--- config.mk ---
export PLATFORM = ihp-sg13g2
export DESIGN_NAME = datapath_seq
export DESIGN_NICKNAME = d
export VERILOG_FILES = /design/src/rtl/datapath_seq.sv
export SDC_FILE = /design/constraint.sdc
export NUM_CORES = 1
export LEC_CHECK = 0
export BUFFER_PORTS_ARGS = -buffer_cell sg13g2_buf_2
export CAP_MARGIN = 10
export CORE_UTILIZATION = 60
export DETAILED_ROUTE_END_ITERATION = 7
export PLACE_DENSITY = 0.84
export SLEW_MARGIN = 20
export SYNTH_ARGS = -nofsm -noshare
export SYNTH_HDL_FRONTEND = slang
export SYNTH_SLANG_ARGS = --single-unit
--- constraint.sdc ---
create_clock -name clk -period 8.05 [get_ports clk]
set_input_delay 1.2075 -clock clk [delete_from_list [all_inputs] [get_ports clk]]
set_output_delay 1.2075 -clock clk [all_outputs]
set_load 0.01 [all_outputs]
--- src/rtl/datapath_seq.sv ---
// datapath_seq: W-bit register file, 1-bit shifter, ALU and A/B/C/status
// registers, driven by an internal read-A / read-B / execute / writeback
// sequencer behind a single start/ready handshake.
// Optional feature: define DATAPATH_CARRY_EN to build the carry flag
// (status_out[3]); without it the carry bit is tied to 0.
module datapath_seq #(
    parameter int WIDTH = 16,
    parameter int NREG  = 8,
    parameter int PCW   = 8
) (
    input  logic                      clk,
    input  logic                      rst_n,
    input  logic                      start,
    output logic                      ready,
    output logic                      done,
    input  logic [$clog2(NREG)-1:0]   rn,
    input  logic [$clog2(NREG)-1:0]   rm,
    input  logic [$clog2(NREG)-1:0]   rd,
    input  logic [1:0]                shift,
    input  logic [1:0]                asel,
    input  logic [1:0]                bsel,
    input  logic [1:0]                aluop,
    input  logic [1:0]                vsel,
    input  logic                      wb_en,
    input  logic                      set_status,
    input  logic [WIDTH-1:0]          mdata,
    input  logic [WIDTH-1:0]          sximm8,
    input  logic [WIDTH-1:0]          sximm5,
    input  logic [PCW-1:0]            pc,
    output logic [3:0]                status_out,
    output logic [WIDTH-1:0]          datapath_out,
    output logic [NREG*WIDTH-1:0]     reg_out
);
    localparam int RW = $clog2(NREG);

    typedef enum logic [2:0] {
        S_IDLE,
        S_RDA,
        S_RDB,
        S_EXEC,
        S_WB
    } state_t;

    state_t state, state_nx;
    logic   accept;

    // Operation fields captured at the accept edge
    logic [RW-1:0]    op_rn, op_rm, op_rd;
    logic [1:0]       op_shift, op_asel, op_bsel, op_aluop, op_vsel;
    logic             op_wb_en, op_set_status;
    logic [WIDTH-1:0] op_mdata, op_sximm8, op_sximm5;
    logic [PCW-1:0]   op_pc;

    logic [WIDTH-1:0] rf [NREG];
    logic [WIDTH-1:0] a_reg, b_reg, c_reg;
    logic [3:0]       status_reg;

    logic [WIDTH-1:0] pc_ext, b_shifted, a_in, b_in, b_op, add_res, alu_res, wb_val;
    logic             is_arith, is_sub, carry_out;
    logic [3:0]       flags;

    // Sequencer next state and handshake decode
    always_comb begin
        state_nx = state;
        ready    = 1'b0;
        done     = 1'b0;
        case (state)
            S_IDLE: begin
                ready = 1'b1;
                if (start) state_nx = S_RDA;
            end
            S_RDA:  state_nx = S_RDB;
            S_RDB:  state_nx = S_EXEC;
            S_EXEC: state_nx = S_WB;
            S_WB: begin
                ready    = 1'b1;
                done     = 1'b1;
                state_nx = start ? S_RDA : S_IDLE;
            end
            default: state_nx = S_IDLE;
        endcase
    end

    assign accept = start & ready;

    // Sequencer state register
    always_ff @(posedge clk or negedge rst_n) begin
        if (!rst_n) state <= S_IDLE;
        else        state <= state_nx;
    end

    // Capture every control and operand field when an operation is accepted
    always_ff @(posedge clk or negedge rst_n) begin
        if (!rst_n) begin
            op_rn <= '0; op_rm <= '0; op_rd <= '0;
            op_shift <= '0; op_asel <= '0; op_bsel <= '0;
            op_aluop <= '0; op_vsel <= '0;
            op_wb_en <= 1'b0; op_set_status <= 1'b0;
            op_mdata <= '0; op_sximm8 <= '0; op_sximm5 <= '0; op_pc <= '0;
        end else if (accept) begin
            op_rn <= rn; op_rm <= rm; op_rd <= rd;
            op_shift <= shift; op_asel <= asel; op_bsel <= bsel;
            op_aluop <= aluop; op_vsel <= vsel;
            op_wb_en <= wb_en; op_set_status <= set_status;
            op_mdata <= mdata; op_sximm8 <= sximm8; op_sximm5 <= sximm5; op_pc <= pc;
        end
    end

    // Operand selection, shifter and ALU operand conditioning
    always_comb begin
        pc_ext = '0;
        pc_ext[PCW-1:0] = op_pc;
        case (op_shift)
            2'b01:   b_shifted = {b_reg[WIDTH-2:0], 1'b0};
            2'b10:   b_shifted = {1'b0, b_reg[WIDTH-1:1]};
            2'b11:   b_shifted = {b_reg[WIDTH-1], b_reg[WIDTH-1:1]};
            default: b_shifted = b_reg;
        endcase
        case (op_asel)
            2'b00:   a_in = a_reg;
            2'b10:   a_in = pc_ext;
            default: a_in = '0;
        endcase
        case (op_bsel)
            2'b00:   b_in = b_shifted;
            2'b01:   b_in = op_sximm5;
            2'b10:   b_in = op_sximm8;
            default: b_in = '0;
        endcase
        is_sub   = (op_aluop == 2'b01);
        is_arith = (op_aluop[1] == 1'b0);
        b_op     = is_sub ? ~b_in : b_in;
    end

    // Shared adder: subtraction is A + ~B + 1, so carry-out is NOT borrow
`ifdef DATAPATH_CARRY_EN
    logic [WIDTH:0] add_ext;
    assign add_ext   = {1'b0, a_in} + {1'b0, b_op} + {{WIDTH{1'b0}}, is_sub};
    assign add_res   = add_ext[WIDTH-1:0];
    assign carry_out = add_ext[WIDTH];
`else
    assign add_res   = a_in + b_op + {{(WIDTH-1){1'b0}}, is_sub};
    assign carry_out = 1'b0;
`endif

    // ALU result, flags and writeback source selection
    always_comb begin
        case (op_aluop)
            2'b10:   alu_res = a_in & b_in;
            2'b11:   alu_res = ~b_in;
            default: alu_res = add_res;
        endcase
        flags[3] = is_arith & carry_out;
        flags[2] = (alu_res == '0);
        flags[1] = is_arith & (a_in[WIDTH-1] == b_op[WIDTH-1]) & (add_res[WIDTH-1] != a_in[WIDTH-1]);
        flags[0] = alu_res[WIDTH-1];
        case (op_vsel)
            2'b00:   wb_val = c_reg;
            2'b01:   wb_val = op_mdata;
            2'b10:   wb_val = op_sximm8;
            default: wb_val = pc_ext;
        endcase
    end

    // A/B/C/status registers, loaded in their sequencer steps
    always_ff @(posedge clk or negedge rst_n) begin
        if (!rst_n) begin
            a_reg      <= '0;
            b_reg      <= '0;
            c_reg      <= '0;
            status_reg <= '0;
        end else begin
            if (state == S_RDA) a_reg <= rf[op_rn];
            if (state == S_RDB) b_reg <= rf[op_rm];
            if (state == S_EXEC) begin
                c_reg <= alu_res;
                if (op_set_status) status_reg <= flags;
            end
        end
    end

    // Register file; the writeback commits on the WB edge so a following op reads it
    always_ff @(posedge clk or negedge rst_n) begin
        if (!rst_n) begin
            for (int i = 0; i < NREG; i++) rf[i] <= '0;
        end else if (state == S_WB && op_wb_en) begin
            rf[op_rd] <= wb_val;
        end
    end

    for (genvar i = 0; i < NREG; i++) begin : g_reg_out
        assign reg_out[i*WIDTH +: WIDTH] = rf[i];
    end

    assign datapath_out = c_reg;
    assign status_out   = status_reg;
endmodule

==> impl.org, run 1 <==
** Synthesis
- By area the synthesized netlist is led by sg13g2_dfrbpq_1 45%, sg13g2_mux2_1 14%, sg13g2_mux4_1 9.8%.
- For this run, the number of Yosys warnings is 1.
- The synthesized design spends more area on one cell type than any other, namely sg13g2_dfrbpq_1.
- Cell types with the highest counts after synthesis :: 259 x sg13g2_dfrbpq_1, 218 x sg13g2_mux2_1, 130 x sg13g2_a21oi_1
- In this run, synthesis produced a sequential element count of between 200 and 300.
- Dividing the synthesized area by the synthesized cell count gives around 19 um2.
- Counting distinct cell types in the post-synthesis netlist gives 42.
- Cell area after technology mapping :: 28100 um2
- In the synthesized netlist the dominant register cell turns out to be sg13g2_dfrbpq_1.
- Synthesized instance count :: roughly 1500
- The number of nets handed over by synthesis was around 1600.
- Among all cell types in the netlist, the one instantiated most often is sg13g2_dfrbpq_1.
- Summing the sequential cell areas from Yosys gives ~45% of the chip area.
- Share of Yosys cell area claimed by the top area cell type :: a little under half

** STA
- Max Clock Skew :: roughly 13 ps
- Setup repair after global routing left no endpoint under its margin.
- The worst path in the final design needs a cycle of 4020 ps, including I/O delays and setup.
- Final Worst Setup Slack :: 4030 ps
- Setup violations remaining at the end of the flow were counted as 0.
- Worst slew margin :: 76.4%
- Worst Max-Slew Pin Slew :: 591 ps
- Total negative slack for setup checks :: 0 ps
- Dividing the final minimum period by the clock period gives 49.9%.
- The max-slew violation total from the final report came to 0.
- Maximum clock frequency :: between 200 and 250 MHz
- The hold violation total from the final report was 0.
- The number of max-fanout violations in the final report was 0.

** Setup path
- Critical path start-end classification :: flip-flop to flip-flop
- In this run the worst path has a maximum fanout of 8.
- Endpoint arrival time on the critical path :: approximately 4200 ps
- Counting stages on the worst path, the most repeated cell is sg13g2_a221oi_1.
- STA classifies the critical path startpoint as a flip-flop.
- Top delay family on crit path :: compound AO/OA/AOI/OAI gates
- Together, buffers and inverters on the worst path number 2.
- Chain of cells forming the critical path :: buf_1 > buf_1 > nor2_2 > a221oi_1 > or2_1 > a22oi_1 > o21ai_1 > a221oi_1 > a21oi_2 > a221oi_1 > nor4_1 > nor3_2 > a221oi_1 > a22oi_1 > o21ai_1 > mux2_1 > o21ai_1 > a22oi_1 > a21o_1
- Data on the critical path is required at its endpoint by a little over 8000 ps.
- Slowest stage cell on the critical path :: sg13g2_a221oi_1
- Worst Setup End Kind :: flip-flop
- On the worst path, the slowest cell contributes a delay of between 400 and 500 ps.

** Floorplan
- Placeable core area :: ~46000 um2
- Die span in x :: around 250 um
- Tap cell count :: 0
- Floorplan row count :: 56
- The initial utilization of the core area, before any placement, comes to 61.4%.
- The floorplan step defined a die boundary enclosing between 60000 and 70000 um2.
- During I/O placement, the number of pins put on the boundary was 230.
- Chip Height :: 251 um

** Drt
- The pre-antenna-repair detailed-routing pass consisted of 5 iterations.
- Number of nets still failing antenna checks after routing :: 0
- In the routed design, unresolved DRC markers number 0.
- The routed layout has approximately 13000 vias.
- After detailed routing, the number of vias per cell comes to slightly above 7.
- Post-Route WL :: 65.7 mm
- Average wire per cell in the routed design :: around 38 um
- For this block, the initial DRC count from the detailed router was around 1000.

** Global route
- First-pass GRT wire length :: 97.4 mm
- Number of antenna violations at the first check in global routing :: 0
- Pin count of the biggest net entering global routing :: 9
- GRT Resource Usage Total :: between 10% and 20%
- Final global-route overflow total :: 0
- Vias in the first global route :: 12600

** Power and ir drop
- Sequential share of power :: between 40% and 50%
- For this design the static power due to leakage is 1110 nW.
- Clk pwr share :: between 10% and 20%
- Switching part of the total :: between 30% and 40%
- Combinational logic burns 43.1% of the power.
- P_sw :: around 2.4 mW
- Design internal power :: ~4.8 mW
- Total power density per cell area :: approximately 230 nW/um2
- The worst-case IR drop observed on VDD is 13.3 mV.

** Finish
- The sequential cells in the finished layout cover a total of between 10000 and 15000 um2.
- At the end of the flow, the number of nets in the layout was between 1500 and 2000.
- The post-route netlist has between 10% and 20% of its cells at a drive strength greater than 1.
- The multi-input combinational cells in the finished layout cover a total of approximately 14000 um2.
- Number of cells in the finished layout apart from fillers :: roughly 1700
- The register with the most flip-flops in the layout has about 130 of them.
- The repair_antennas step left the layout with diodes totalling 0.
- From synthesis to final layout, the design area changed by 13.2%.
- Number of filler instances in the final layout :: ~2000

** Hold path
- The min-delay analysis places its worst path in the category flip-flop to flip-flop.

** Status
- The flow ran to the end, and the final reports show no timing, DRC or antenna violations.

** Place
- At the end of routability-driven placement, the weighted congestion stood at ~0.56.
- Worst-case setup slack after placement :: roughly 4200 ps
- Count of port buffers added during placement :: between 200 and 250
- Summed over all nets, the half-perimeter wirelength after detailed placement is 49.9 mm.
- Placed Cells incl. Taps :: about 1700

** Clock tree
- Post-CTS repair timing setup buffer count :: 0
- Clock tree synthesis found a total of ~260 sinks.
- In this run the clock root is driven by a sg13g2_buf_8.
- Clk slew on worst S/H paths :: roughly 30 ps
- TritonCTS created 42 clock buffers.
- The clock passes through at most 3 buffers.
- TritonCTS built the clock tree.
- The number of hold buffers added after CTS was 0.
- In this run the number of H-tree levels came out at 3.
- Insertion delay to the later sink of the worst-skew pair :: approximately 300 ps
- After clock tree synthesis, the repair step resized 0 gates.

** Flow run
- Max-cap violations in this run came to 0.
[cells by family (layout without fill, tap and decap cells)]
group	count (synthesis)	in the layout	synth area share [%]
buffers and inverters	191	459	6.12
and+or+nand+nor	412	412	12.7
DFF	259	259	45.2
xor gates and xnor gates	35	35	1.81
AOI/OAI and AO/OA	289	289	10.3
muxes	291	291	23.9
other	1	1	0.0258
[power groups by stage]
stage / clock network [mW] / logic [mW] / registers [mW]
2_1_floorplan: 0 / 2.42 / 2.74
3_3_place_gp: 0 / 2.91 / 2.85
3_5_place_dp: 0 / 3.01 / 2.87
4_1_cts: 1.21 / 3.06 / 2.88
5_1_grt: 1.26 / 3.33 / 2.93
6_report: 1.22 / 3.10 / 2.88
[metrics by stage]
step	hold slack (ps)	power (mW)	area, um2	util, %
3_5_place_dp	290	5.88	29700	65.0
4_1_cts	297	7.15	31800	69.6
2_1_floorplan	254	5.17	28100	-
6_report	293	7.20	31800	69.6
5_1_grt	316	7.52	31800	69.6
3_3_place_gp	283	5.77	29700	65.0
[routing by layer]
metal / up-vias / share of wire, % / GRT usage [%] / routed length (um)
Metal1: 6062 / - / - / -
Metal2: 6035 / 52 / 33.9 / 34000
Metal3: 528 / 42 / 20.4 / 27900
Metal4: 7 / 5.7 / 0.646 / 3740
Metal5: - / 0.037 / 0 / 24
[layout make-up]
class,count,area share [%]
Clock buffer,50,6.52
Inverter,16,0.285
Multi-Input combinational cell,1027,43.0
Sequential cell,259,39.9
Tie cell,1,0.0228
Timing Repair Buffer,393,10.3
[worst reg2reg max path, delay by kind of cell, from the launching register on]
kind / cells / stage delay, ps
muxes: 1 / 220
and+or+nand+nor: 4 / 780
AOI/OAI and AO/OA: 12 / 2350
buffers and inverters: 2 / 350
DFF: 1 / 210
[layout by cell type, fill, tap and decap left out, types with 2 or more instances in the layout]
master / count
sg13g2_nor4_1: 11
sg13g2_nand2b_1: 28
sg13g2_nand3_1: 15
sg13g2_nor3_1: 22
sg13g2_mux2_1: 218
sg13g2_nor4_2: 3
sg13g2_a22oi_1: 21
sg13g2_buf_16: 41
sg13g2_a21oi_1: 130
sg13g2_buf_8: 9
sg13g2_xnor2_1: 31
sg13g2_xor2_1: 4
sg13g2_buf_1: 165
sg13g2_a21o_1: 24
sg13g2_nor2b_1: 48
sg13g2_buf_2: 228
sg13g2_or3_1: 5
sg13g2_a21oi_2: 7
sg13g2_or2_1: 12
sg13g2_o21ai_1: 88
sg13g2_and4_1: 5
sg13g2_nor3_2: 4
sg13g2_nor2_2: 3
sg13g2_and3_1: 3
sg13g2_inv_1: 14
sg13g2_nand4_1: 9
sg13g2_nor2_1: 104
sg13g2_nand2_1: 103
sg13g2_mux4_1: 72
sg13g2_nand3b_1: 6
sg13g2_dfrbpq_1: 259
sg13g2_a221oi_1: 18
sg13g2_inv_2: 2
sg13g2_and2_1: 27
sg13g2_nor2b_2: 2
[path summary, 6_finish.rpt]
kind	start	end	slack (ps)	depth (start not counted)
max in group asynchronous	rst_n	b_reg[14]$_DFFE_PN0P_	5620	6
worst max-delay path	op_bsel[1]$_DFFE_PN0P_	status_out[2]$_DFFE_PN0P_	4030	19
worst min-delay path	status_out[0]$_DFFE_PN0P_	status_out[0]$_DFFE_PN0P_	290	2
worst max register to register	op_bsel[1]$_DFFE_PN0P_	status_out[2]$_DFFE_PN0P_	4030	19
worst min register to register	status_out[0]$_DFFE_PN0P_	status_out[0]$_DFFE_PN0P_	290	2
min in group asynchronous	rst_n	reg_out[106]$_DFFE_PN0P_	1160	1
(Power assumes the default switching activity.)
==> inputs of run 2 (changes only) <==
--- a/config.mk
+++ b/config.mk
@@ -5,11 +5,12 @@
 export SDC_FILE = /design/constraint.sdc
 export NUM_CORES = 1
 export LEC_CHECK = 0
+export ABC_AREA = 1
 export BUFFER_PORTS_ARGS = -buffer_cell sg13g2_buf_2
 export CAP_MARGIN = 10
-export CORE_UTILIZATION = 60
+export CORE_UTILIZATION = 58
 export DETAILED_ROUTE_END_ITERATION = 7
-export PLACE_DENSITY = 0.84
+export PLACE_DENSITY = 0.83
 export SLEW_MARGIN = 20
 export SYNTH_ARGS = -nofsm -noshare
 export SYNTH_HDL_FRONTEND = slang
==> constraint.sdc (replaced) <==
create_clock -name clk -period 3.8 [get_ports clk]
set_input_delay 0.57 -clock clk [delete_from_list [all_inputs] [get_ports clk]]
set_output_delay 0.57 -clock clk [all_outputs]
set_load 0.01 [all_outputs]
==> impl.org, run 2 <==
** Place
- The placed cell count was 1903 (was 1696).
- Count of port buffers added during placement :: 228 (unchanged)
- The placement-stage cell area is 27800 um2 (was 29700 um2).
- The HPWL after detailed placement is 49.7 mm (was 49.9 mm).
- The weighted congestion reported at the end of routability-driven placement came to 0.591 (was 0.561).

** Drt
- The post-detailed-route DRC marker count came to 0 (unchanged).
- Via count :: 13200 (was 12600)
- Violation count after the first detailed-route iteration :: 1094 (was 999)
- Number of nets still failing antenna checks after routing :: 0 (unchanged)
- Post-Route WL :: 62.0 mm (was 65.7 mm)
- Via density per instance :: 6.75 (was 7.23)
- The detailed-route wire length per cell is 31.8 um (was 37.6 um).
- The first-pass detailed-route iteration total was 5 (unchanged).

** Synthesis
- Number of synthesized register bits :: 259 (unchanged)
- Cell types with the highest counts after synthesis: 260 x sg13g2_o21ai_1, 259 x sg13g2_dfrbpq_1, 219 x sg13g2_nand2_1 (was 259 x sg13g2_dfrbpq_1, 218 x sg13g2_mux2_1, 130 x sg13g2_a21oi_1).
- The number of distinct standard cells referenced by the synthesized netlist was 29 (was 42).
- The dominant cell by count in the synthesized netlist was sg13g2_o21ai_1 (was sg13g2_dfrbpq_1).
- Per-instance average area after synthesis :: 15.7 um2 (was 19.0 um2)
- Most used DFF post-synth :: sg13g2_dfrbpq_1 (unchanged)
- Post-synthesis net count :: 1692 (was 1558)
- Yosys warnings :: 1 (unchanged)
- Cell type contributing the most total cell area after synthesis :: sg13g2_dfrbpq_1 (unchanged)
- Top cells by area in the synthesized netlist: sg13g2_dfrbpq_1 50%, sg13g2_mux2_1 10%, sg13g2_o21ai_1 9.3% (was sg13g2_dfrbpq_1 45%, sg13g2_mux2_1 14%, sg13g2_mux4_1 9.8%).
- The summed instance area of the synthesized netlist was 25300 um2 (was 28100 um2).
- The share of Yosys cell area claimed by the top area cell type came to 50.1% (was 45.2%).
- Synthesized instance count :: 1612 (was 1478)
- The sequential fraction of the synthesis area came to 50.1% (was 45.2%).

** Setup path
- The required time of the critical path was 3980 ps (was 8230 ps).
- The worst-path cell with the longest stage delay was sg13g2_buf_1 (was sg13g2_a221oi_1).
- Critical path start-end classification :: flip-flop to flip-flop (unchanged)
- The element type at the critical path end is a flip-flop (unchanged).
- Endpoint arrival time on the critical path :: 2920 ps (was 4200 ps)
- The maximum cell stage delay along the critical path came to 270 ps (was 430 ps).
- The startpoint class of the critical path is a flip-flop (unchanged).
- Max Fanout on Critical Path :: 8 (unchanged)
- The most common cell type on the critical path was sg13g2_nand2_2 (was sg13g2_a221oi_1).

** Power and ir drop
- Overall Power :: 13.2 mW (was 7.20 mW)
- Static leakage power :: 1000 nW (was 1110 nW)
- Total power density per cell area :: 442 nW/um2 (was 226 nW/um2)
- The peak supply drop is 10.5 mV (was 13.3 mV).

** Floorplan
- Placeable core area :: 42500 um2 (was 45700 um2)
- DIE AREA :: 59500 um2 (was 63200 um2)
- I/O Pins :: 230 (unchanged)
- Die span in x :: 244 um (was 251 um)
- The effective utilization at floorplan came to 59.6% (was 61.4%).
- The number of rows in the core area is 54 (was 56).
- Chip Height :: 244 um (was 251 um)
- Tap cell count :: 0 (unchanged)

** Clock tree
- The buffer cell driving the clock tree root is sg13g2_buf_8 (unchanged).
- H-tree depth :: 3 (unchanged)
- Hold buffers post-CTS :: 0 (unchanged)
- CTS tree :: done (unchanged)
- Resized cells post-CTS :: 0 (unchanged)
- The clock latency of the later-clocked register in the worst-skew pair is 300 ps (about the same).
- The clock transition at the registers of the reported paths is 30 ps (about the same).
- The clock sink count came to 259 (unchanged).
- The number of buffers created by CTS was 42 (unchanged).
- The post-CTS setup-driven buffer insertion count came to 0 (unchanged).
- The deepest clock path buffer count came to 3 (unchanged).

** Finish
- The cell area after layout was 29900 um2 (was 31800 um2).
- Proportion of layout cells with a drive suffix above 1 :: 15.8% (was 17.3%)
- Utilization after layout :: 70.3% (was 69.6%)
- The area of the multi-input gates came to 11000 um2 (was 13700 um2).
- Number of filler instances in the final layout :: 1932 (was 1964)
- The number of standard cells in the layout, taps in and fillers out came to 1953 (was 1746).
- The antenna diode instance count was 0 (unchanged).
- The leading cell type in the layout, fill and taps excluded was sg13g2_o21ai_1 (was sg13g2_dfrbpq_1).
- Nets@finish :: 2027 (was 1820)
- Synthesis-to-layout area growth :: 18.0% (was 13.2%)
- The flip-flop and latch area was 12700 um2 (unchanged).
- Leading cell types in the layout, fill and taps excluded :: 260 x sg13g2_o21ai_1, 259 x sg13g2_dfrbpq_1, 229 x sg13g2_buf_2 (was 259 x sg13g2_dfrbpq_1, 228 x sg13g2_buf_2, 218 x sg13g2_mux2_1)
- Largest register FFs :: 128 (unchanged)

** STA
- Max Transition Viols Final :: 0 (unchanged)
- The final period utilization came to 71.9% (was 49.9%).
- Max Clock Skew :: 7.62 ps (was 12.8 ps)
- The worst slew margin relative to its limit is 63.3% (was 76.4%).
- The actual transition at the worst max-transition pin came to 920 ps (was 591 ps).
- Total negative slack for setup checks :: 0 ps (unchanged)
- Max-fanout violation count :: 0 (unchanged)
- Setup repair after global routing missed its margin: false (unchanged).
- Min cycle time layout :: 2730 ps (was 4020 ps)
- The hold violation total from the final report came to 0 (unchanged).
- Final setup violation count :: 0 (unchanged)
- The maximum frequency from static timing analysis was 366 MHz (was 249 MHz).

** Flow run
- Max Cap Violations :: 0 (unchanged)

** Global route
- The global-route wire length before repair was 92.7 mm (was 97.4 mm).
- GRT Resource Usage Total :: 13.4% (about the same)
- The maximum number of pins on one net before global-route repair came to 9 (unchanged).
- The number of antenna violations at the first check in global routing was 0 (unchanged).
- The number of global-route vias before repair is 12700 (was 12600).
- Final global-route overflow total :: 0 (unchanged)

** Status
- Outcome: complete, no violations (unchanged).

** Hold path
- The class of the tightest hold or removal check was flip-flop to flip-flop (unchanged).
run 2: cell types whose count changed in the layout (fill, tap and decap cells not counted), moves of 29 or more:
cell,previous run,this run
sg13g2_mux4_1,72,0
sg13g2_nor2_1,104,57
sg13g2_a21oi_1,130,159
sg13g2_nand3_1,15,138
sg13g2_nand2_1,103,219
sg13g2_nor2b_1,48,16
sg13g2_o21ai_1,88,260
sg13g2_mux2_1,218,140
sg13g2_inv_1,14,127
run 2: worst paths after layout:
path / slack, ps / cells past startpoint / to / startpoint
setup / recovery: 1070 / 26 / status_out[2]$_DFFE_PN0P_ / op_aluop[1]$_DFFE_PN0P_
hold / removal: 300 / 2 / status_out[1]$_DFFE_PN0P_ / status_out[1]$_DFFE_PN0P_
setup reg to reg: 1070 / 26 / status_out[2]$_DFFE_PN0P_ / op_aluop[1]$_DFFE_PN0P_
hold reg to reg: 300 / 2 / status_out[1]$_DFFE_PN0P_ / status_out[1]$_DFFE_PN0P_
max in group asynchronous: 2170 / 5 / reg_out[59]$_DFFE_PN0P_ / rst_n
min in group asynchronous: 530 / 1 / reg_out[16]$_DFFE_PN0P_ / rst_n
run 2: final cells by class:
class | count | area share [%]
Timing Repair Buffer | 412 | 11.4
Tie cell | 1 | 0.0243
Inverter | 129 | 2.37
Sequential cell | 259 | 42.4
Clock buffer | 50 | 6.93
Multi-Input combinational cell | 1102 | 36.9
run 2: per-layer routing:
layer   share of wire (%)  global-route usage (%)  wire [um]
Metal4                6.5                   0.870       4060
Metal5               0.14                       0         87
Metal2                 51                    33.6      31600
Metal3                 42                    20.4      26300
run 2: logic make-up (layout without fill, tap and decap cells):
family | Yosys count | in the layout | share of synthesized area, %
AO/OA/AOI/OAI | 461 | 461 | 16.9
XOR/XNOR | 19 | 19 | 1.09
buffers and inverters | 250 | 591 | 6.42
flip-flops | 259 | 259 | 50.1
multiplexers | 140 | 140 | 10.0
other | 1 | 1 | 0.0286
AND/OR/NAND/NOR | 482 | 482 | 15.5
run 2: power by group:
| group | total (mW) | switching, mW | internal (mW) |
|---|---|---|---|
| combinational | 4.84 | 3.05 | 1.80 |
| sequential | 5.81 | 0.621 | 5.19 |
| clock | 2.56 | 0.830 | 1.73 |
run 2: through the flow:
stage	setup WS (ps)	hold slack [ps]
2_1_floorplan	1600	277
3_3_place_gp	1280	287
3_5_place_dp	1150	294
4_1_cts	1130	303
5_1_grt	844	319
6_report	1070	301
run 2: critical path, delay by kind of cell (launching register included):
family,cells,cell delay (ps)
simple gates,22,1780
buf+inv,1,270
flops,1,250
compound gates,3,330
==> inputs of run 3 (changes only) <==
==> constraint.sdc (replaced) <==
create_clock -name clk -period 2.81 [get_ports clk]
set_input_delay 0.4215 -clock clk [delete_from_list [all_inputs] [get_ports clk]]
set_output_delay 0.4215 -clock clk [all_outputs]
set_load 0.01 [all_outputs]
==> impl.org, run 3 (synthesis gave the netlist of run 2 again) <==
** Floorplan
- Chip Height :: 244 um (unchanged)
- Floorplan row count :: 54 (unchanged)
- The area of the die is 59500 um2 (unchanged).
- Die span in x :: 244 um (unchanged)
- Tap cell count :: 0 (unchanged)
- The core footprint was 42500 um2 (unchanged).
- I/O Pins :: 230 (unchanged)
- The effective utilization at floorplan was 59.6% (unchanged).

** Global route
- Vias in the first global route :: 12800 (was 12700)
- Number of antenna violations at the first check in global routing :: 0 (unchanged)
- The maximum number of pins on one net before global-route repair was 9 (unchanged).
- GRT Resource Usage Total :: 13.4% (about the same)
- First-pass GRT wire length :: 92.7 mm (about the same)
- The overall overflow remaining after global route was 0 (unchanged).

** Setup path
- The maximum cell stage delay along the critical path came to 260 ps (was 270 ps).
- Slowest stage cell on the critical path :: sg13g2_dfrbpq_1 (was sg13g2_buf_1)
- The data arrival time of the critical path came to 2810 ps (was 2920 ps).
- The startpoint of the worst register-to-register path is op_aluop[1]$_DFFE_PN0P_ (unchanged).
- The maximum net fanout on the critical path is 7 (was 8).
- Critical Path Source Type :: flip-flop (unchanged)
- Worst Setup End Kind :: flip-flop (unchanged)
- Endpoint of the most critical register-to-register path :: status_out[2]$_DFFE_PN0P_ (unchanged)
- The most common cell type on the critical path was sg13g2_nand2_2 (unchanged).
- The required time of the critical path came to 2990 ps (was 3980 ps).
- Critical path start-end classification :: flip-flop to flip-flop (unchanged)
- Reg2Reg Depth :: 25 (was 26)
- The slack of the worst reg-to-reg path is 180 ps (was 1070 ps).

** Status
- Outcome :: complete, no violations (unchanged)

** STA
- The final-layout setup total negative slack came to 0 ps (unchanged).
- The worst slew margin relative to its limit was 69.8% (was 63.3%).
- The final setup violation count was 0 (unchanged).
- Setup repair after global routing missed its margin: false (unchanged).
- Max-fanout violation count :: 0 (unchanged)
- Max Clock Skew :: 8.05 ps (was 7.62 ps)
- The max-slew violation total from the final report came to 0 (unchanged).
- The hold violation total from the final report is 0 (unchanged).
- Fin crit share :: 93.6% (was 71.9%)
- The maximum frequency from static timing analysis came to 380 MHz (was 366 MHz).
- The actual transition at the worst max-transition pin came to 757 ps (was 920 ps).
- The worst hold margin came to 292 ps (was 301 ps).
- The shortest period the worst path allows is 2630 ps (was 2730 ps).

** Clock tree
- Num Clock Sinks :: 259 (unchanged)
- The clock latency of the later-clocked register in the worst-skew pair was 310 ps (was 300 ps).
- H-tree depth :: 3 (unchanged)
- Clk slew on worst S/H paths :: 30 ps (about the same)
- The deepest clock path buffer count came to 3 (unchanged).
- Hold buffers post-CTS :: 0 (unchanged)
- The clock tree from TritonCTS was done (unchanged).
- The number of buffers created by CTS was 42 (unchanged).
- The buffer cell driving the clock tree root is sg13g2_buf_8 (unchanged).

** Place
- Placed Cells incl. Taps :: 1909 (was 1903)
- The weighted congestion reported at the end of routability-driven placement is 0.605 (was 0.591).
- Cell area reported after detailed placement :: 27900 um2 (was 27800 um2)
- Count of port buffers added during placement :: 228 (unchanged)
- The HPWL after detailed placement came to 50.0 mm (was 49.7 mm).

** Finish
- The share of final-layout standard cells stronger than drive strength 1 was 16.4% (was 15.8%).
- The antenna diode instance count is 0 (unchanged).
- Fin area :: 30000 um2 (was 29900 um2)
- Nets@finish :: 2037 (was 2027)
- Number of cells in the finished layout apart from fillers :: 1963 (was 1953)
- The flip-flop count of the largest register after layout came to 128 (unchanged).
- The final core utilization was 70.7% (was 70.3%).
- Most frequent standard cell in the layout excluding fill and tap cells :: sg13g2_o21ai_1 (unchanged)
- Synthesis-to-layout area growth :: 18.6% (was 18.0%)
- Leading cell types in the layout, fill and taps excluded: 260 x sg13g2_o21ai_1, 259 x sg13g2_dfrbpq_1, 236 x sg13g2_buf_2 (was 260 x sg13g2_o21ai_1, 259 x sg13g2_dfrbpq_1, 229 x sg13g2_buf_2).

** Power and ir drop
- Total power density per cell area :: 598 nW/um2 (was 442 nW/um2)
- The peak supply drop was 14.2 mV (was 10.5 mV).
- The leakage power total came to 995 nW (was 1000 nW).

** Drt
- Post-Route WL :: 62.1 mm (was 62.0 mm)
- The post-detailed-route DRC marker count came to 0 (unchanged).
- Number of iterations in the first detailed-routing pass :: 4 (was 5)
- Wire length on Metal2 :: 31.4 mm (was 31.6 mm)
- The total number of vias came to 13300 (was 13200).
- Highest routed layer :: Metal5 (unchanged)
- The final antenna-violating net count is 0 (unchanged).
- Violation count after the first detailed-route iteration :: 1065 (was 1094)
- The Metal3 wirelength from detailed routing was 26.5 mm (was 26.3 mm).
- Average wire per cell in the routed design :: 31.6 um (was 31.8 um)
- The Metal4 wire length is 4.14 mm (was 4.06 mm).
- The number of vias per cell after detailed routing is 6.78 (was 6.75).

** Hold path
- Worst hold path class :: flip-flop to flip-flop (unchanged)
- Hold EP :: status_out[1]$_DFFE_PN0P_ (unchanged)
- The startpoint of the most critical hold path was status_out[1]$_DFFE_PN0P_ (unchanged).
- Worst hold path depth :: 2 (unchanged)

** Flow run
- Max Cap Violations :: 0 (unchanged)
==> run 3: worst max-delay path by stage <==
stage / start / end / depth (start not counted)
global placement: op_asel[1]$_DFFE_PN0P_ / status_out[2]$_DFFE_PN0P_ / 25
CTS: op_asel[1]$_DFFE_PN0P_ / status_out[2]$_DFFE_PN0P_ / 25
finish: op_aluop[1]$_DFFE_PN0P_ / status_out[2]$_DFFE_PN0P_ / 25
floorplan: op_shift[1]$_DFFE_PN0P_ / status_out[2]$_DFFE_PN0P_ / 29
global route: op_aluop[1]$_DFFE_PN0P_ / status_out[2]$_DFFE_PN0P_ / 25
detailed placement: op_asel[1]$_DFFE_PN0P_ / status_out[2]$_DFFE_PN0P_ / 25
==> run 3: power breakdown <==
part           total, mW  switching [mW]  internal, mW
Sequential          7.87           0.858          7.02
Combinational       6.60            4.15          2.46
Clock               3.48            1.13          2.34
Total               18.0            6.14          11.8
==> run 3: through the flow <==
step	power (mW)	setup WS, ps
after floorplan	11.9	612
after global placement	14.1	409
after detailed placement	14.3	245
after CTS	17.8	209
after global routing	18.8	3.09
final	18.0	180
==> run 3: routing by layer <==
metal,GRT usage (%),vias up
Metal1,-,6400
Metal2,34.0,6220
Metal3,20.5,667
Metal4,0.694,15
Metal5,0,-
==> run 3: cell type report <==
| class | instances | area, um2 |
|---|---|---|
| sequential | 259 | 12700 |
| inverter | 129 | 709 |
| multi-input combinational | 1102 | 11000 |
| clock buffer | 50 | 2070 |
| timing repair buffer | 422 | 3540 |
| fill | 1917 | 12500 |
| tie | 1 | 7.26 |
==> run 3: what timing repair did <==
item,CTS,global route
setup buffers,0,4
resized for setup,0,5
endpoints found under the setup margin,0,4
==> run 3: worst max-delay path: cells and delay by family (launching register included) <==
kind,cells,cell delay [ps]
and+or+nand+nor,20,1590
DFF,1,260
xor gates and xnor gates,2,310
AOI/OAI and AO/OA,1,100
buffers and inverters,2,260
